<file path="config.mk">
export PLATFORM = asap7
export DESIGN_NAME = pwm_duty_ctrl
export DESIGN_NICKNAME = d
export VERILOG_FILES = /design/src/rtl/pwm_duty_ctrl.sv
export SDC_FILE = /design/constraint.sdc
export NUM_CORES = 1
export LEC_CHECK = 0
export CAP_MARGIN = 20
export CORE_UTILIZATION = 52
export CORNER = BC
export DETAILED_ROUTE_END_ITERATION = 10
export DONT_BUFFER_PORTS = 1
export PLACE_DENSITY = 0.7
export SLEW_MARGIN = 40
export SYNTH_ARGS = -nofsm -noshare
export SYNTH_HDL_FRONTEND = slang
export SYNTH_SLANG_ARGS = --single-unit
</file>
<file path="constraint.sdc">
# times in ps, capacitances in fF
create_clock -name clk -period 460 [get_ports clk]
set_clock_uncertainty 20 [all_clocks]
set_input_delay 23 -clock clk [delete_from_list [all_inputs] [get_ports clk]]
set_output_delay 23 -clock clk [all_outputs]
set_load 5 [all_outputs]
</file>
<file path="src/rtl/pwm_duty_ctrl.sv">
// Duty-value source for the 8-bit PWM generator: debounced manual stepping or triangle "breathe" ramp,
// with the duty output updated only on PWM period boundaries.
module pwm_duty_ctrl #(
    parameter int WIDTH      = 8,
    parameter int STEP       = 16,
    parameter int DEB_CYCLES = 20,
    parameter int HOLD       = 4
) (
    input  logic             clk,
    input  logic             rst,
    input  logic             key_up,
    input  logic             key_down,
    input  logic             mode,
    input  logic             period_tick,
    output logic [WIDTH-1:0] duty,
    output logic             duty_valid,
    output logic             dir
);

    localparam logic [WIDTH-1:0] MAX       = {WIDTH{1'b1}};
    localparam logic [WIDTH-1:0] STEP_V    = WIDTH'(STEP);
    localparam int               DEB_W     = $clog2(DEB_CYCLES + 1);
    localparam logic [DEB_W-1:0] DEB_LAST  = DEB_W'(DEB_CYCLES - 1);
    localparam int               HOLD_W    = (HOLD > 1) ? $clog2(HOLD) : 1;
    localparam logic [HOLD_W-1:0] HOLD_LAST = HOLD_W'(HOLD - 1);

    function automatic logic [WIDTH-1:0] sat_up(input logic [WIDTH-1:0] v);
        return (v > MAX - STEP_V) ? MAX : v + STEP_V;
    endfunction

    function automatic logic [WIDTH-1:0] sat_down(input logic [WIDTH-1:0] v);
        return (v < STEP_V) ? '0 : v - STEP_V;
    endfunction

    // Key index 0 = up, 1 = down
    logic [1:0]            raw_keys;
    logic [1:0]            sync1_q, sync2_q;
    logic [1:0]            deb_q, deb_d;
    logic [1:0]            press_q, press_d;
    logic [1:0][DEB_W-1:0] cnt_q, cnt_d;

    assign raw_keys = {key_down, key_up};

    // A level is accepted only after DEB_CYCLES consecutive disagreeing samples.
    always_comb begin
        deb_d   = deb_q;
        press_d = '0;
        cnt_d   = '0;
        for (int k = 0; k < 2; k++) begin
            if (sync2_q[k] != deb_q[k]) begin
                if (cnt_q[k] == DEB_LAST) begin
                    deb_d[k]   = sync2_q[k];
                    press_d[k] = sync2_q[k];
                end else begin
                    cnt_d[k] = cnt_q[k] + DEB_W'(1);
                end
            end
        end
    end

    always_ff @(posedge clk) begin
        if (rst) begin
            sync1_q <= '0;
            sync2_q <= '0;
            deb_q   <= '0;
            press_q <= '0;
            cnt_q   <= '0;
        end else begin
            sync1_q <= raw_keys;
            sync2_q <= sync1_q;
            deb_q   <= deb_d;
            press_q <= press_d;
            cnt_q   <= cnt_d;
        end
    end

    logic [WIDTH-1:0]  duty_q, duty_d;
    logic [WIDTH-1:0]  target_q, target_d;
    logic              dir_q, dir_d;
    logic [HOLD_W-1:0] hold_q, hold_d;
    logic              valid_q, valid_d;
    logic              mode_q;
    logic              up_press, down_press;
    logic [WIDTH-1:0]  stepped;

    assign up_press   = press_q[0] & ~press_q[1];
    assign down_press = press_q[1] & ~press_q[0];
    assign stepped    = dir_q ? sat_up(target_q) : sat_down(target_q);

    always_comb begin
        duty_d   = duty_q;
        target_d = target_q;
        dir_d    = dir_q;
        hold_d   = hold_q;
        if (mode != mode_q) begin
            // Restart cleanly from whatever the PWM is currently showing.
            hold_d   = '0;
            dir_d    = 1'b1;
            target_d = duty_q;
        end else if (!mode_q) begin
            if (up_press) begin
                target_d = sat_up(target_q);
            end else if (down_press) begin
                target_d = sat_down(target_q);
            end
            if (period_tick) begin
                duty_d = target_q;
            end
        end else if (period_tick) begin
            if (hold_q != HOLD_LAST) begin
                hold_d = hold_q + HOLD_W'(1);
            end else begin
                hold_d   = '0;
                target_d = stepped;
                duty_d   = stepped;
                if (dir_q && stepped == MAX) begin
                    dir_d = 1'b0;
                end else if (!dir_q && stepped == '0) begin
                    dir_d = 1'b1;
                end
            end
        end
        valid_d = (duty_d != duty_q);
    end

    always_ff @(posedge clk) begin
        if (rst) begin
            duty_q   <= '0;
            target_q <= '0;
            dir_q    <= 1'b1;
            hold_q   <= '0;
            valid_q  <= 1'b0;
            mode_q   <= mode;
        end else begin
            duty_q   <= duty_d;
            target_q <= target_d;
            dir_q    <= dir_d;
            hold_q   <= hold_d;
            valid_q  <= valid_d;
            mode_q   <= mode;
        end
    end

    assign duty       = duty_q;
    assign duty_valid = valid_q;
    assign dir        = dir_q;

endmodule

</file>
<file path="asap7_excerpts/config.mk">
# From asap7/config.mk (excerpt)
# A value set with ?= is a default, which the design's own settings replace.
export DONT_USE_CELLS          = *x1p*_ASAP7* *xp*_ASAP7*
export DONT_USE_CELLS          += SDF* ICG*
export PLACE_DENSITY ?= 0.60
export MIN_ROUTING_LAYER       ?= M2
export MIN_CLK_ROUTING_LAYER   ?= M4
export MAX_ROUTING_LAYER       ?= M7
</file>
<file path="asap7_excerpts/tech.lef">
# From asap7/lef/asap7_tech_1x_201209.lef (excerpt)
LAYER M1
  TYPE ROUTING ;
  DIRECTION VERTICAL ;
  PITCH 0.036 ;
  WIDTH 0.018 ;
END M1
LAYER M2
  TYPE ROUTING ;
  DIRECTION HORIZONTAL ;
  WIDTH 0.018 ;
  PITCH 0.045 0.036 ;
END M2
LAYER M3
  TYPE ROUTING ;
  DIRECTION VERTICAL ;
  PITCH 0.036 ;
  WIDTH 0.018 ;
END M3
LAYER M4
  TYPE ROUTING ;
  DIRECTION HORIZONTAL ;
  PITCH 0.048 ;
  WIDTH 0.024 ;
END M4
LAYER M5
  TYPE ROUTING ;
  DIRECTION VERTICAL ;
  PITCH 0.048 ;
  WIDTH 0.024 ;
END M5
LAYER M6
  TYPE ROUTING ;
  DIRECTION HORIZONTAL ;
  PITCH 0.064 ;
  WIDTH 0.032 ;
END M6
LAYER M7
  TYPE ROUTING ;
  DIRECTION VERTICAL ;
  PITCH 0.064 ;
  WIDTH 0.032 ;
  TYPE ROUTING ;
  DIRECTION VERTICAL ;
END M7
# From asap7/lef/asap7sc7p5t_28_R_1x_220121a.lef (excerpt)
SITE asap7sc7p5t
  CLASS CORE ;
  SIZE 0.054 BY 0.270 ;
END asap7sc7p5t
</file>
<file path="asap7_excerpts/setRC.tcl">
# From asap7/setRC.tcl (excerpt)
# kohm/um and fF/um, for estimates until the routed wires are extracted.
set_layer_rc -layer M2 -resistance 4.62311E-02 -capacitance 1.84542E-01
set_layer_rc -layer M3 -resistance 3.63251E-02 -capacitance 1.53955E-01
set_layer_rc -layer M4 -resistance 2.03083E-02 -capacitance 1.89434E-01
set_layer_rc -layer M5 -resistance 1.93005E-02 -capacitance 1.71593E-01
set_layer_rc -layer M6 -resistance 1.18619E-02 -capacitance 1.76146E-01
set_layer_rc -layer M7 -resistance 1.25311E-02 -capacitance 1.47030E-01
set_wire_rc -signal -resistance 3.23151E-02 -capacitance 1.73323E-01
set_wire_rc -clock -resistance 5.13971E-02 -capacitance 1.44549E-01
</file>
<file path="asap7_excerpts/cells.lib">
/* An excerpt, not the whole library; the values are those that the flow read. Cells: for some kinds
   of gate, the type with the most total area after synthesis (run 1). It also covers part of the
   worst setup path after synthesis (run 1). Delay tables are given for some arcs of that path, cut
   to the rows and columns near its slews and loads. Where several tables fit an arc's edges, the
   slowest sets its delay; tables that set no delay on this path are left out. All files have the
   units and conditions of the first. Everything else is left out. */
/* asap7/lib/NLDM/asap7sc7p5t_AO_RVT_FF_nldm_211120.lib.gz */
library (asap7sc7p5t_AO_RVT_FF_nldm_211120) {
  delay_model : table_lookup;
  capacitive_load_unit (1,ff);
  leakage_power_unit : "1pW";
  time_unit : "1ps";
  voltage_unit : "1V";
  input_threshold_pct_fall : 50;
  input_threshold_pct_rise : 50;
  nom_temperature : 0;
  nom_voltage : 0.77;
  output_threshold_pct_fall : 50;
  output_threshold_pct_rise : 50;
  slew_lower_threshold_pct_fall : 10;
  slew_lower_threshold_pct_rise : 10;
  slew_upper_threshold_pct_fall : 90;
  slew_upper_threshold_pct_rise : 90;
  operating_conditions (PVT_0P77V_0C) {
    process : 1;
    temperature : 0;
    voltage : 0.77;
  }
  lu_table_template (delay_template_7x7_x1) {
    variable_1 : input_net_transition;
    variable_2 : total_output_net_capacitance;
  }
  cell (AO21x1_ASAP7_75t_R) {
    area : 0.08748;
    leakage_power () {
      value : 82.0151;
    }
    pin (Y) {
      direction : output;
      function : "(A1 * A2) + (B)";
      max_capacitance : 46.08;
    }
    pin (A1) {
      direction : input;
      capacitance : 0.620008;
    }
    pin (A2) {
      direction : input;
      capacitance : 0.634173;
    }
    pin (B) {
      direction : input;
      capacitance : 0.634463;
    }
  }
  cell (AO221x1_ASAP7_75t_R) {
    area : 0.1458;
    pin (Y) {
      direction : output;
      function : "(A1 * A2) + (B1 * B2) + (C)";
      max_capacitance : 46.08;
      timing () {
        related_pin : "B2";
        timing_sense : positive_unate;
        timing_type : combinational;
        when : "(A1 * !A2 * B1 * !C)";
        cell_rise (delay_template_7x7_x1) {
          index_1 ("5, 10, 20, 40");
          index_2 ("1.44, 2.88");
          values ( \
            "19.3836, 23.843", \
            "20.2573, 24.7158", \
            "21.9975, 26.491", \
            "24.713, 29.2589" \
          );
        }
      }
    }
    pin (A1) {
      direction : input;
      capacitance : 0.524398;
    }
    pin (A2) {
      direction : input;
      capacitance : 0.490212;
    }
    pin (B1) {
      direction : input;
      capacitance : 0.570435;
    }
    pin (B2) {
      direction : input;
      capacitance : 0.537586;
    }
    pin (C) {
      direction : input;
      capacitance : 0.534412;
    }
  }
}
/* asap7/lib/NLDM/asap7sc7p5t_INVBUF_RVT_FF_nldm_220122.lib.gz */
library (asap7sc7p5t_INVBUF_RVT_FF_nldm_211120) {
  lu_table_template (delay_template_7x7_x1) {
    variable_1 : input_net_transition;
    variable_2 : total_output_net_capacitance;
  }
  cell (BUFx6f_ASAP7_75t_R) {
    area : 0.1458;
    pin (Y) {
      direction : output;
      function : "A";
      max_capacitance : 184.32;
      timing () {
        related_pin : "A";
        timing_sense : positive_unate;
        timing_type : combinational;
        cell_fall (delay_template_7x7_x1) {
          index_1 ("10, 20, 40");
          index_2 ("5.76, 11.52, 23.04");
          values ( \
            "14.9841, 17.745, 22.5971", \
            "18.0847, 20.795, 25.6444", \
            "22.59, 25.426, 30.38" \
          );
        }
      }
    }
    pin (A) {
      direction : input;
      capacitance : 1.33316;
    }
  }
}
/* asap7/lib/NLDM/asap7sc7p5t_OA_RVT_FF_nldm_211120.lib.gz */
library (asap7sc7p5t_OA_RVT_FF_nldm_211120) {
  lu_table_template (delay_template_7x7_x1) {
    variable_1 : input_net_transition;
    variable_2 : total_output_net_capacitance;
  }
  cell (OA211x2_ASAP7_75t_R) {
    area : 0.11664;
    leakage_power () {
      value : 109.87;
    }
    pin (Y) {
      direction : output;
      function : "(A1 * B * C) + (A2 * B * C)";
      max_capacitance : 92.16;
    }
    pin (A1) {
      direction : input;
      capacitance : 0.541166;
    }
    pin (A2) {
      direction : input;
      capacitance : 0.570419;
    }
    pin (B) {
      direction : input;
      capacitance : 0.437017;
    }
    pin (C) {
      direction : input;
      capacitance : 0.447261;
    }
  }
  cell (OA31x2_ASAP7_75t_R) {
    area : 0.2187;
    pin (Y) {
      direction : output;
      function : "(A1 * B1) + (A2 * B1) + (A3 * B1)";
      max_capacitance : 92.16;
      timing () {
        related_pin : "A3";
        timing_sense : positive_unate;
        timing_type : combinational;
        cell_fall (delay_template_7x7_x1) {
          index_1 ("10, 20");
          index_2 ("1.44, 2.88, 5.76");
          values ( \
            "17.837, 20.3607, 24.5489", \
            "20.5818, 23.0957, 27.2529" \
          );
        }
      }
    }
    pin (A1) {
      direction : input;
      capacitance : 0.976859;
    }
    pin (A2) {
      direction : input;
      capacitance : 0.981166;
    }
    pin (A3) {
      direction : input;
      capacitance : 1.15869;
    }
    pin (B1) {
      direction : input;
      capacitance : 0.556164;
    }
  }
}
/* asap7/lib/NLDM/asap7sc7p5t_SIMPLE_RVT_FF_nldm_211120.lib.gz */
library (asap7sc7p5t_SIMPLE_RVT_FF_nldm_250407) {
  lu_table_template (delay_template_7x7) {
    variable_1 : input_net_transition;
    variable_2 : total_output_net_capacitance;
  }
  cell (NAND2x1_ASAP7_75t_R) {
    area : 0.08748;
    pin (Y) {
      direction : output;
      function : "(!A) + (!B)";
      max_capacitance : 46.08;
      timing () {
        related_pin : "B";
        timing_sense : negative_unate;
        timing_type : combinational;
        cell_rise (delay_template_7x7) {
          index_1 ("10, 20, 40");
          index_2 ("0.72, 1.44, 2.88");
          values ( \
            "7.80387, 9.91639, 13.8902", \
            "10.0462, 12.84, 17.2648", \
            "13.3297, 16.99, 22.7989" \
          );
        }
      }
    }
    pin (A) {
      direction : input;
      capacitance : 1.07898;
    }
    pin (B) {
      direction : input;
      capacitance : 1.08055;
    }
  }
  cell (OR4x2_ASAP7_75t_R) {
    area : 0.11664;
    pin (Y) {
      direction : output;
      function : "(A) + (B) + (C) + (D)";
      max_capacitance : 92.16;
      timing () {
        related_pin : "B";
        timing_sense : positive_unate;
        timing_type : combinational;
        cell_fall (delay_template_7x7) {
          index_1 ("5, 10");
          index_2 ("2.88, 5.76, 11.52");
          values ( \
            "33.1507, 38.3997, 46.9631", \
            "34.1029, 39.3493, 47.9398" \
          );
        }
      }
    }
    pin (A) {
      direction : input;
      capacitance : 0.656953;
    }
    pin (B) {
      direction : input;
      capacitance : 0.61397;
    }
    pin (C) {
      direction : input;
      capacitance : 0.611683;
    }
    pin (D) {
      direction : input;
      capacitance : 0.629715;
    }
  }
}
/* asap7/lib/NLDM/asap7sc7p5t_SEQ_RVT_FF_nldm_220123.lib */
library (asap7sc7p5t_SEQ_RVT_FF_nldm_220123) {
  cell (DFFHQNx1_ASAP7_75t_R) {
    area : 0.2916;
    leakage_power () {
      value : 150.698;
    }
    pin (QN) {
      direction : output;
      function : "IQN";
      max_capacitance : 46.08;
    }
    pin (CLK) {
      direction : input;
      capacitance : 0.52201;
    }
    pin (D) {
      direction : input;
      capacitance : 0.62135;
    }
    ff (IQN,IQNN) {
      clocked_on : "CLK";
      next_state : "!D";
    }
  }
}
</file>
* The excerpt's cells in the synthesized netlist (run 1) *
cells by type
  cell type         number  total area (um^2)
  DFFHQNx1          39      11.372
  AO21x1            28      2.449
  OA211x2           21      2.449
  NAND2x1           19      1.662
  AO221x1           4       0.583
  OA31x2            2       0.437
  BUFx6f            2       0.292
  OR4x2             1       0.117
  other types (28)  207     19.887
  all cells         323     39.249

* Worst setup path after synthesis (run 1), arc by arc *
Ideal clock, no wire load.

launch
  path kind = register -> register
  clock arrival at the launching flip-flop = 0.0 ps

arc by arc
  cell type  pins       edges         slew at the input (ps)  load (fF)  arc delay (ps)  arrival at the output (ps)
  DFFHQNx1   CLK to QN  rise to fall  0.0                     1.33       33.7            33.7
  BUFx6f     A to Y     fall to fall  16.7                    7.00       17.6            51.3
  OR4x2      B to Y     fall to fall  9.6                     4.53       37.0            88.4
  OR2x2      B to Y     fall to fall  20.3                    2.73       23.0            111.4
  NAND2x1    B to Y     fall to rise  11.4                    0.54       7.5             118.9
  AO221x1    B2 to Y    rise to rise  14.5                    1.59       21.5            140.4
  XNOR2x2    B to Y     rise to fall  15.2                    0.52       25.1            165.5
  OR5x1      D to Y     fall to fall  6.6                     1.16       33.2            198.8
  OA31x2     A3 to Y    fall to fall  13.8                    0.62       17.4            216.2

end of the path
  arrival time = 216.2 ps
  data required time = 431.5 ps
  slack = 215.3 ps

==> summary.md, run 1 <==
| Metric | Value |
|---|---|
| Status | complete, no violations |
| Main flop type after synthesis | DFFHQNx1 |
| Critical path's slowest cell | INVx1 |
| Final Util | 0.572 |
| FF+latch count, synth | 39 |
| Highest Clock Rate | 3.39 GHz |
| Setup crit end kind | register |
| DRC | 0 |
| Worst-Skew Late Latency | 41 ps |
| First-pass GRT wire length | around 1.2 mm |
| Area Overhead vs Synth | 5.31% |
| Rows | 31 |
| Dpl ws | 167 ps |
| CP Data Required Time | 481 ps |
| Post-route ant nets | 0 |
| Sequential element share of the synthesized area | 0.290 |
| Cell variety after synth | 36 |
| Num ports | 16 |
| Worst VDD drop | 2.46 mV |
| Core box area | 72.3 sq um |
| H-tree levels | 2 |
| Slowest stage delay, CP | 41 ps |
| DR vias | 2,956 |
| Placer congestion estimate | 0.535 |
| Hold Crit Class | primary input to register |
| CTS root buf | BUFx2 |
| Sw Ratio | 0.316 |
| Max cap viols | 0 |
| Post-synthesis async set-or-reset flop share | 0 |
| Post-synthesis net count | roughly 330 |
| Initial Util | 0.543 |
| CTS Buf Count | 5 |
| Largest net degree at the start of global routing | 21 |
| Actual slew at the worst max-slew pin | 106 ps |
| Vias in the first global route | 2,472 |
| Setup CP Type | register to register |
| Placed Cells | 366 |
| Cells after Synth | 323 |
| Starting DRT DRC Count | roughly 70 |
| Post-layout min period | about 290 ps |
| Clk sink count | 39 |
| Number of buffers and inverters on the critical path | 2 |
| Synth area leaders | DFFHQNx1 29%, AO21x1 6.2%, OA211x2 6.2%, AND2x2 5.8%, OA21x2 5.5% |
| Worst-path cell chain | BUFx3, INVx1, OR4x1, OA211x2, OA211x2, XNOR2x1, OR5x1, OA31x2 |
| Worst rel slew slack | 0.670 |
| Final setup viols | 0 |
| Critical path's most frequent cell | OA211x2 |
| Synth area leader | DFFHQNx1 |
| CTS tree | done |
| Clk network pwr share | 0.280 |
| Hold Fails Final Rpt | 0 |
| Final-report max-slew violation count | 0 |
| Count leader, synth | DFFHQNx1 |
| Width of the chip | 10.7 um |
| Router iterations before antenna repair | 2 |
| Final Cycle Share | 0.641 |
| # nets final | 332 |
| Finished Layout Cells | 389 |
| Die Area | between 100 and 150 sq um |
| P_sw | 0.0919 mW |
| Startpoint types | register |
| Cell Int Power | between 0.15 and 0.2 mW |
| Flop pwr share | 0.494 |
| Post-synth top cells | 39 x DFFHQNx1, 28 x AO21x1, 26 x AND2x2, 26 x INVx1, 22 x OR3x1 |
| Worst Path Arrival | 315 ps |
| Post-Syn Area per Cell | 0.122 sq um |
| Die height | roughly 11 um |
| Drt via density | 7.60 |
| Post-CTS setup buffers | 0 |
| Share of cells above drive strength 1 | 0.382 |
| Setup ws final | 165 ps |
| Tot GR Track Use | 0.0847 |
| Comb pwr share | 0.227 |
| CP top delay family | compound AO/OA/AOI/OAI gates |
| N_diodes | 0 |
| RSZ-0062 raised after global routing | no |
| Power per cell area | 7040 nW/um^2 |
| WL final | 785 um |
| Bufs on Longest Clock Path | 2 |
| Share of the synthesized area in the top cell type | 0.290 |
| Synth Cell Area | between 30 and 40 sq um |
| Leak Pwr | 25.4 nW |
| Setup TNS | 0 ps |
| Clock Pin Slew Worst Setup and Hold Paths | 30 ps |
| Grt ovf | 0 |
| IO Port Bufs | 0 |
| HPWL after detailed placement | between 500 and 600 um |
| WL per Instance | just over 2 um |
| Flop2flop setup slack | about 170 ps |
| YS warnings | 1 |
| Crit-path max FO | 20 |
## state kept, by name (all words and copies together), names as in the netlist, 2 cells and up
name,cells
sync2_q,2
deb_q,2
hold_q,2
press_q,2
sync1_q,2
target_q,8
duty,8
cnt_q,10
## per-stage QoR
step	hold WS (ps)	area, sq um	power [mW]
2_1_floorplan	-6.20	39.2	0.208
3_3_place_gp	-5.13	39.5	0.208
3_5_place_dp	-4.65	39.5	0.208
4_1_cts	1.47	41.3	0.291
5_1_grt	1.52	41.3	0.298
6_report	1.20	41.3	0.291
## cell usage in the layout, fill, tap and decap left out, drive strengths merged, types with 11 or more instances in the layout
| cell type | netlist | layout |
|---|---|---|
| DFFHQN | 39 | 39 |
| INV | 27 | 29 |
| AO21 | 28 | 28 |
| AND2 | 26 | 26 |
| OR3 | 22 | 22 |
| BUF | 20 | 22 |
| OA21 | 21 | 21 |
| OA211 | 21 | 21 |
| NAND2 | 19 | 19 |
| OR2 | 13 | 13 |
| NOR2 | 11 | 11 |
## area by class of cell
cell class	count	area [sq um]
clock inverters	2	0.175
flip-flops and latches	39	11.4
repair buffers	16	1.18
multi-input cells	237	25.0
clock buffers	6	0.598
fillers	399	31.0
well taps	62	1.81
inverters	27	1.21
## tightest hold or removal path: cells and delay by family
| kind | cells | cell delay (ps) |
|---|---|---|
| buf+inv | 3 | 49 |
## logic make-up after synthesis
kind of cell           after synthesis  share of synthesized area
XOR/XNOR                            14                     0.0579
AO/OA/AOI/OAI                      106                      0.309
flip-flops                          39                      0.290
buffers and inverters               47                     0.0736
AND/OR/NAND/NOR                    117                      0.269
## timing repair
item,in CTS,in global routing
hold endpoints to repair,28,0
resized for setup,0,0
hold buffers,15,0
## path summary, 6_finish.rpt
path / start / cells after the start / end
max reg2reg: mode_q / 8 / duty_valid
min reg2reg: sync1_q[0] / 1 / sync2_q[0]
max: mode_q / 8 / duty_valid
min: mode / 3 / mode_q
## routing by layer
layer / track usage / part of all wire / vias up / wire length, um
M7: 0 / 0 / - / 0
M5: 0.0116 / 0.010 / 0 / 8
M3: 0.169 / 0.47 / 176 / 370
M2: 0.206 / 0.42 / 1614 / 326
M4: 0.0238 / 0.10 / 12 / 79
M1: - / - / 1154 / -
M6: 0 / 0 / 0 / 0
## power by group through the flow
| stage | combinational (mW) | sequential [mW] | clock, mW |
|---|---|---|---|
| finish | 0.0659 | 0.144 | 0.0814 |
| global route | 0.0682 | 0.144 | 0.0855 |
| CTS | 0.0655 | 0.144 | 0.0821 |
| detailed placement | 0.0600 | 0.148 | 0 |
| global placement | 0.0600 | 0.148 | 0 |
| floorplan | 0.0655 | 0.143 | 0 |
Power figures use the tool's default switching activity.
==> inputs of run 2 (changes only) <==
==> constraint.sdc (replaced) <==
# times in ps, capacitances in fF
create_clock -name clk -period 290 [get_ports clk]
set_clock_uncertainty 20 [all_clocks]
set_input_delay 14.5 -clock clk [delete_from_list [all_inputs] [get_ports clk]]
set_output_delay 14.5 -clock clk [all_outputs]
set_load 5 [all_outputs]
==> run 2 against run 1 <==
Against the previous run:
- fmax rose by 11%
- non-clock buffer count rose by 15
- critical path depth did not move
- final area rose by 3.1%
- worst setup slack got worse by 140 ps
- first-iteration DRC count rose by 14%
- cell count rose by 3.9%
- utilization rose by 1.8 points
- clock-buffer cell count did not move
- power rose by 61%
- sequential power rose by 55%
==> summary.md, run 2 (synthesis results as in run 1) <==
| Metric | Value |
|---|---|
| DR vias | slightly above 3,000 |
| Finished layout cell area | 42.6 sq um |
| First-pass GRT wire length | between 1 and 1.5 mm |
| Bufs on Longest Clock Path | 2 |
| Status | complete, no violations |
| Setup crit end kind | register |
| Initial Util | 0.543 |
| Hold Crit Class | primary input to register |
| RSZ-0062 raised after global routing | no |
| FF+latch area | 11.4 sq um |
| Clock Pin Slew Worst Setup and Hold Paths | between 20 and 30 ps |
| Top reg by flops | cnt_q |
| CTS root buf | BUFx2 |
| Commonest non-fill, non-tap cells in the layout | 39 x DFFHQNx1, 28 x AO21x1, 26 x INVx1, 26 x AND2x2, 25 x BUFx2 |
| DRC | 0 |
| Fill count | roughly 380 |
| Hold Fails Final Rpt | 0 |
| IO Port Bufs | 0 |
| M2 wire length | 341 um |
| Max reg flops | 10 |
| WL final | approximately 830 um |
| Vias in the first global route | 2,682 |
| HPWL after detailed placement | 581 um |
| H-tree levels | 2 |
| Share of cells above drive strength 1 | 0.409 |
| Finished Layout Cells | about 400 |
| Drt via density | 7.62 |
| Router iterations before antenna repair | 3 |
| Worst rel slew slack | 0.755 |
| Final-report max-slew violation count | 0 |
| Leak Pwr | 26.7 nW |
| Power per cell area | 11,000 nW/um^2 |
| Setup TNS | 0 ps |
| Placer congestion estimate | 0.570 |
| Slowest stage delay, CP | 57 ps |
| Placed Cells | 376 |
| Startpoint types | register |
| Post-route ant nets | 0 |
| Clk sink count | 39 |
| CTS Buf Count | 5 |
| M3 WL | 398 um |
| Worst VDD drop | around 2.7 mV |
| Worst-Skew Late Latency | 41 ps |
| Crit-path max FO | 9 |
| Grt ovf | 0 |
| Width of the chip | 10.7 um |
| Actual slew at the worst max-slew pin | 78.5 ps |
| Starting DRT DRC Count | 79 |
| CP top delay family | simple AND/OR/NAND/NOR gates |
| Core box area | ~72 sq um |
| Rows | 31 |
| # nets final | 347 |
| Worst Path Arrival | roughly 290 ps |
| Hold WS | 1.14 ps |
| Max cap viols | 0 |
| Largest net degree at the start of global routing | 25 |
| CP Data Required Time | 310 ps |
| Tot GR Track Use | 0.0907 |
| Num ports | 16 |
| Placed cell area | around 40 sq um |
| Final Cycle Share | 0.915 |
| Area Overhead vs Synth | 8.62% |
| Number of buffers and inverters on the critical path | 1 |
| Die Area | 114 sq um |
| CTS tree | done |
| Post-layout min period | between 200 and 300 ps |
| Die height | 10.7 um |
| M4 WL | 82 um |
| Critical path's most frequent cell | AND2x2 |
| WL per Instance | 2.06 um |
| N_diodes | 0 |
| Critical path's slowest cell | DFFHQNx1 |
| Final setup viols | 0 |
| Highest Clock Rate | 3.77 GHz |
| Worst-path cell chain | BUFx3, AND2x2, AND2x2, AOI21x1, AO221x1, XNOR2x2, OR5x1, OA31x2 |
| Setup CP Type | register to register |
| Commonest non-fill, non-tap cell in the layout | DFFHQNx1 |
| Multi-input gate area | 25.0 sq um |
==> run 2: metrics by stage <==
step	power (mW)	utilization	setup slack, ps
after global placement	0.335	0.559	25.5
after detailed placement	0.336	0.559	24.4
after CTS	0.468	0.590	27.1
after floorplan	0.331	-	45.3
final	0.469	0.590	24.6
after global routing	0.478	0.590	19.7
==> run 2: worst register-to-register path, stage delays in order, from the launching register on <==
cell and delay, ps:
DFFHQNx1 57, BUFx3 28, AND2x2 21, AND2x2 21, AOI21x1 13, AO221x1 26, XNOR2x2 26, OR5x1 35
OA31x2 19
==> run 2: final timing paths <==
path | startpoint | to | slack (ps) | cells after the start
min reg2reg | sync1_q[1] | sync2_q[1] | 17 | 1
min | mode | duty[6] | 1 | 5
max | target_q[5] | duty_valid | 25 | 8
max reg2reg | target_q[5] | duty_valid | 25 | 8
==> run 2: what timing repair did <==
action,4_1_cts,5_1_grt
setup endpoints to repair,0,0
resized for setup,0,0
setup buffers,0,0
endpoints found under the hold margin,29,0
hold buffers,20,0
==> run 2: power by group <==
part	switching, mW	internal [mW]	total, mW
Clock	0.0763	0.0520	0.128
Combinational	0.0604	0.0572	0.118
Sequential	0.0117	0.211	0.223
Total	0.148	0.320	0.469
==> run 2: layout make-up <==
class,count,area share
Clock buffer,6,0.0140
Clock inverter,2,0.00410
Multi-Input combinational cell,237,0.586
Tap cell,62,0.0424
Timing Repair Buffer,31,0.0581
Sequential cell,39,0.267
Inverter,27,0.0284
==> run 2: routing by layer <==
| metal | track usage | up-vias | part of all wire |
|---|---|---|---|
| M3 | 0.180 | 190 | 0.48 |
| M5 | 0.0135 | 0 | 0.012 |
| M7 | 0 | - | 0 |
| M1 | - | 1183 | - |
| M2 | 0.222 | 1693 | 0.41 |
| M4 | 0.0227 | 12 | 0.099 |
| M6 | 0 | 0 | 0 |
==> inputs of run 3 (changes only) <==
--- a/config.mk
+++ b/config.mk
@@ -6,11 +6,10 @@
 export NUM_CORES = 1
 export LEC_CHECK = 0
 export CAP_MARGIN = 20
-export CORE_UTILIZATION = 52
+export CORE_UTILIZATION = 33
 export CORNER = BC
 export DETAILED_ROUTE_END_ITERATION = 10
 export DONT_BUFFER_PORTS = 1
-export PLACE_DENSITY = 0.7
 export SLEW_MARGIN = 40
 export SYNTH_ARGS = -nofsm -noshare
 export SYNTH_HDL_FRONTEND = slang
==> run 3 against run 2 <==
Against the previous run:
- cell count rose by 5.4%
- via count grew 0.13%
- sequential share of layout area down 0.61 points
- combinational power is essentially flat
- fmax increased by 1.3%
- clock power is 16% higher
==> summary.md, run 3 (synthesis results as in run 1) <==
| Metric | Value |
|---|---|
| Top reg by flops | cnt_q |
| Placed cell area | 41.2 sq um |
| Starting DRT DRC Count | 113 |
| Worst-Skew Late Latency | 43 ps |
| DRC | 0 |
| Clock Pin Slew Worst Setup and Hold Paths | 20 ps |
| Max cap viols | 0 |
| Die Area | approximately 170 sq um |
| R2r worst-path depth | 7 |
| CP Data Required Time | 313 ps |
| Post-layout min period | between 200 and 300 ps |
| Largest net degree at the start of global routing | 26 |
| Status | complete, no violations |
| Power per cell area | 11,200 nW/um^2 |
| Critical path depth | 7 |
| Num ports | 16 |
| Post-CTS setup buffers | 0 |
| Worst rel slew slack | 0.753 |
| Tot GR Track Use | 0.0650 |
| # nets final | 351 |
| Placed Cells | 397 |
| Setup TNS | 0 ps |
| CTS Buf Count | 5 |
| Reg2reg end | duty_valid |
| R2r startpoint | target_q[4] |
| Max reg flops | 10 |
| Startpoint types | register |
| Final Cycle Share | 0.904 |
| Tot Pwr | 0.491 mW |
| IO Port Bufs | 0 |
| Share of cells above drive strength 1 | 0.416 |
| Hold Startpoint | period_tick |
| Router iterations before antenna repair | 2 |
| RSZ-0062 raised after global routing | no |
| Leak Pwr | 27.4 nW |
| H-tree levels | 2 |
| HPWL after detailed placement | ~630 um |
| Critical path's slowest cell | DFFHQNx1 |
| Finished layout cell area | 43.6 sq um |
| Setup crit end kind | register |
| Post-route ant nets | 0 |
| CTS root buf | BUFx4 |
| Bufs on Longest Clock Path | 2 |
| N_diodes | 0 |
| Drt via density | 7.23 |
| Highest Clock Rate | 3.82 GHz |
| DR vias | ~3,000 |
| CTS tree | done |
| Worst hold endpoint | hold_q[0] |
| Hold Path Stages | 4 |
| Flop2flop setup slack | 28 ps |
| Slowest stage delay, CP | approximately 60 ps |
| Hold Fails Final Rpt | 0 |
| Actual slew at the worst max-slew pin | 79.1 ps |
| Finished Layout Cells | 426 |
| Worst-path cell chain | INVx1, AO21x1, OA211x2, OA21x2, XNOR2x1, OR5x1, OA31x2 |
| Final setup viols | 0 |
| Grt ovf | 0 |
| Worst Path Arrival | ~280 ps |
| Crit-path max FO | 9 |
| WL final | 884 um |
| Rows | 40 |
| Vias in the first global route | 2,803 |
| Placer congestion estimate | 0.576 |
| First-pass GRT wire length | 1.40 mm |
| Die height | ~13 um |
| WL per Instance | 2.08 um |
| Post-CTS Resized | 0 |
| Area Overhead vs Synth | 11.2% |
| Final-report max-slew violation count | 0 |
| Commonest non-fill, non-tap cell in the layout | DFFHQNx1 |
| Hold Crit Class | primary input to register |
| Setup CP Type | register to register |
| Worst VDD drop | between 6 and 7 mV |
| Initial Util | 0.335 |
| Clk sink count | 39 |
| Commonest non-fill, non-tap cells in the layout | 39 x DFFHQNx1, 28 x AO21x1, 26 x INVx1, 26 x AND2x2, 22 x OR3x1 |
| Fill count | 600 |
| Core box area | between 100 and 150 sq um |
| Number of buffers and inverters on the critical path | 1 |
| CP top delay family | compound AO/OA/AOI/OAI gates |
| Width of the chip | between 10 and 15 um |
==> run 3: changes by cell type in the layout (fill, tap and decap cells not counted) <==
cell,delta
BUFx4,+5
BUFx2,-4
BUFx3,+3
==> run 3: worst max path at each step <==
stage	start	to
2_1_floorplan	target_q[6]	duty_valid
3_3_place_gp	target_q[4]	duty_valid
3_5_place_dp	target_q[4]	duty_valid
4_1_cts	target_q[4]	duty_valid
5_1_grt	target_q[4]	duty_valid
6_report	target_q[4]	duty_valid
==> run 3: worst register-to-register path: stages, from the launching register on <==
cell	delay, ps
DFFHQNx1	60
INVx1	34
AO21x1	23
OA211x2	33
OA21x2	25
XNOR2x1	16
OR5x1	34
OA31x2	18
==> run 3: cell type report <==
type / instances / area (sq um) / area share
multi-input cells: 237 / 25.0 / 0.573
flip-flops and latches: 39 / 11.4 / 0.261
repair buffers: 35 / 2.81 / 0.0645
well taps: 80 / 2.33 / 0.0535
inverters: 27 / 1.21 / 0.0277
clock buffers: 6 / 0.744 / 0.0170
clock inverters: 2 / 0.175 / 0.00401
==> run 3: where the power goes <==
part | total, mW | internal (mW) | switching (mW)
sequential | 0.223 | 0.211 | 0.0120
combinational | 0.119 | 0.0583 | 0.0607
clock | 0.149 | 0.0694 | 0.0793
==> run 3: routing by layer <==
layer  vias up  wire length (um)  part of all wire  global-route usage
M4          18                71             0.080              0.0197
M1        1192                 -                 -                   -
M3         161               435              0.49               0.131
M6           0                 0                 0                   0
M7           -                 0                 0                   0
M5           0                15             0.017             0.00994
M2        1711               362              0.41               0.155
==> run 3: timing repair <==
| action | in CTS | in global routing |
|---|---|---|
| setup endpoints to repair | 0 | 0 |
| hold buffers | 21 | 0 |
| hold endpoints to repair | 29 | 0 |
==> run 3: metrics by stage <==
step	worst slack, ps	hold WS (ps)	utilization
2_1_floorplan	45.3	-14.7	-
3_3_place_gp	24.8	-13.4	0.351
3_5_place_dp	25.9	-13.4	0.351
4_1_cts	29.9	1.67	0.372
5_1_grt	20.4	2.44	0.372
6_report	28.0	2.15	0.372
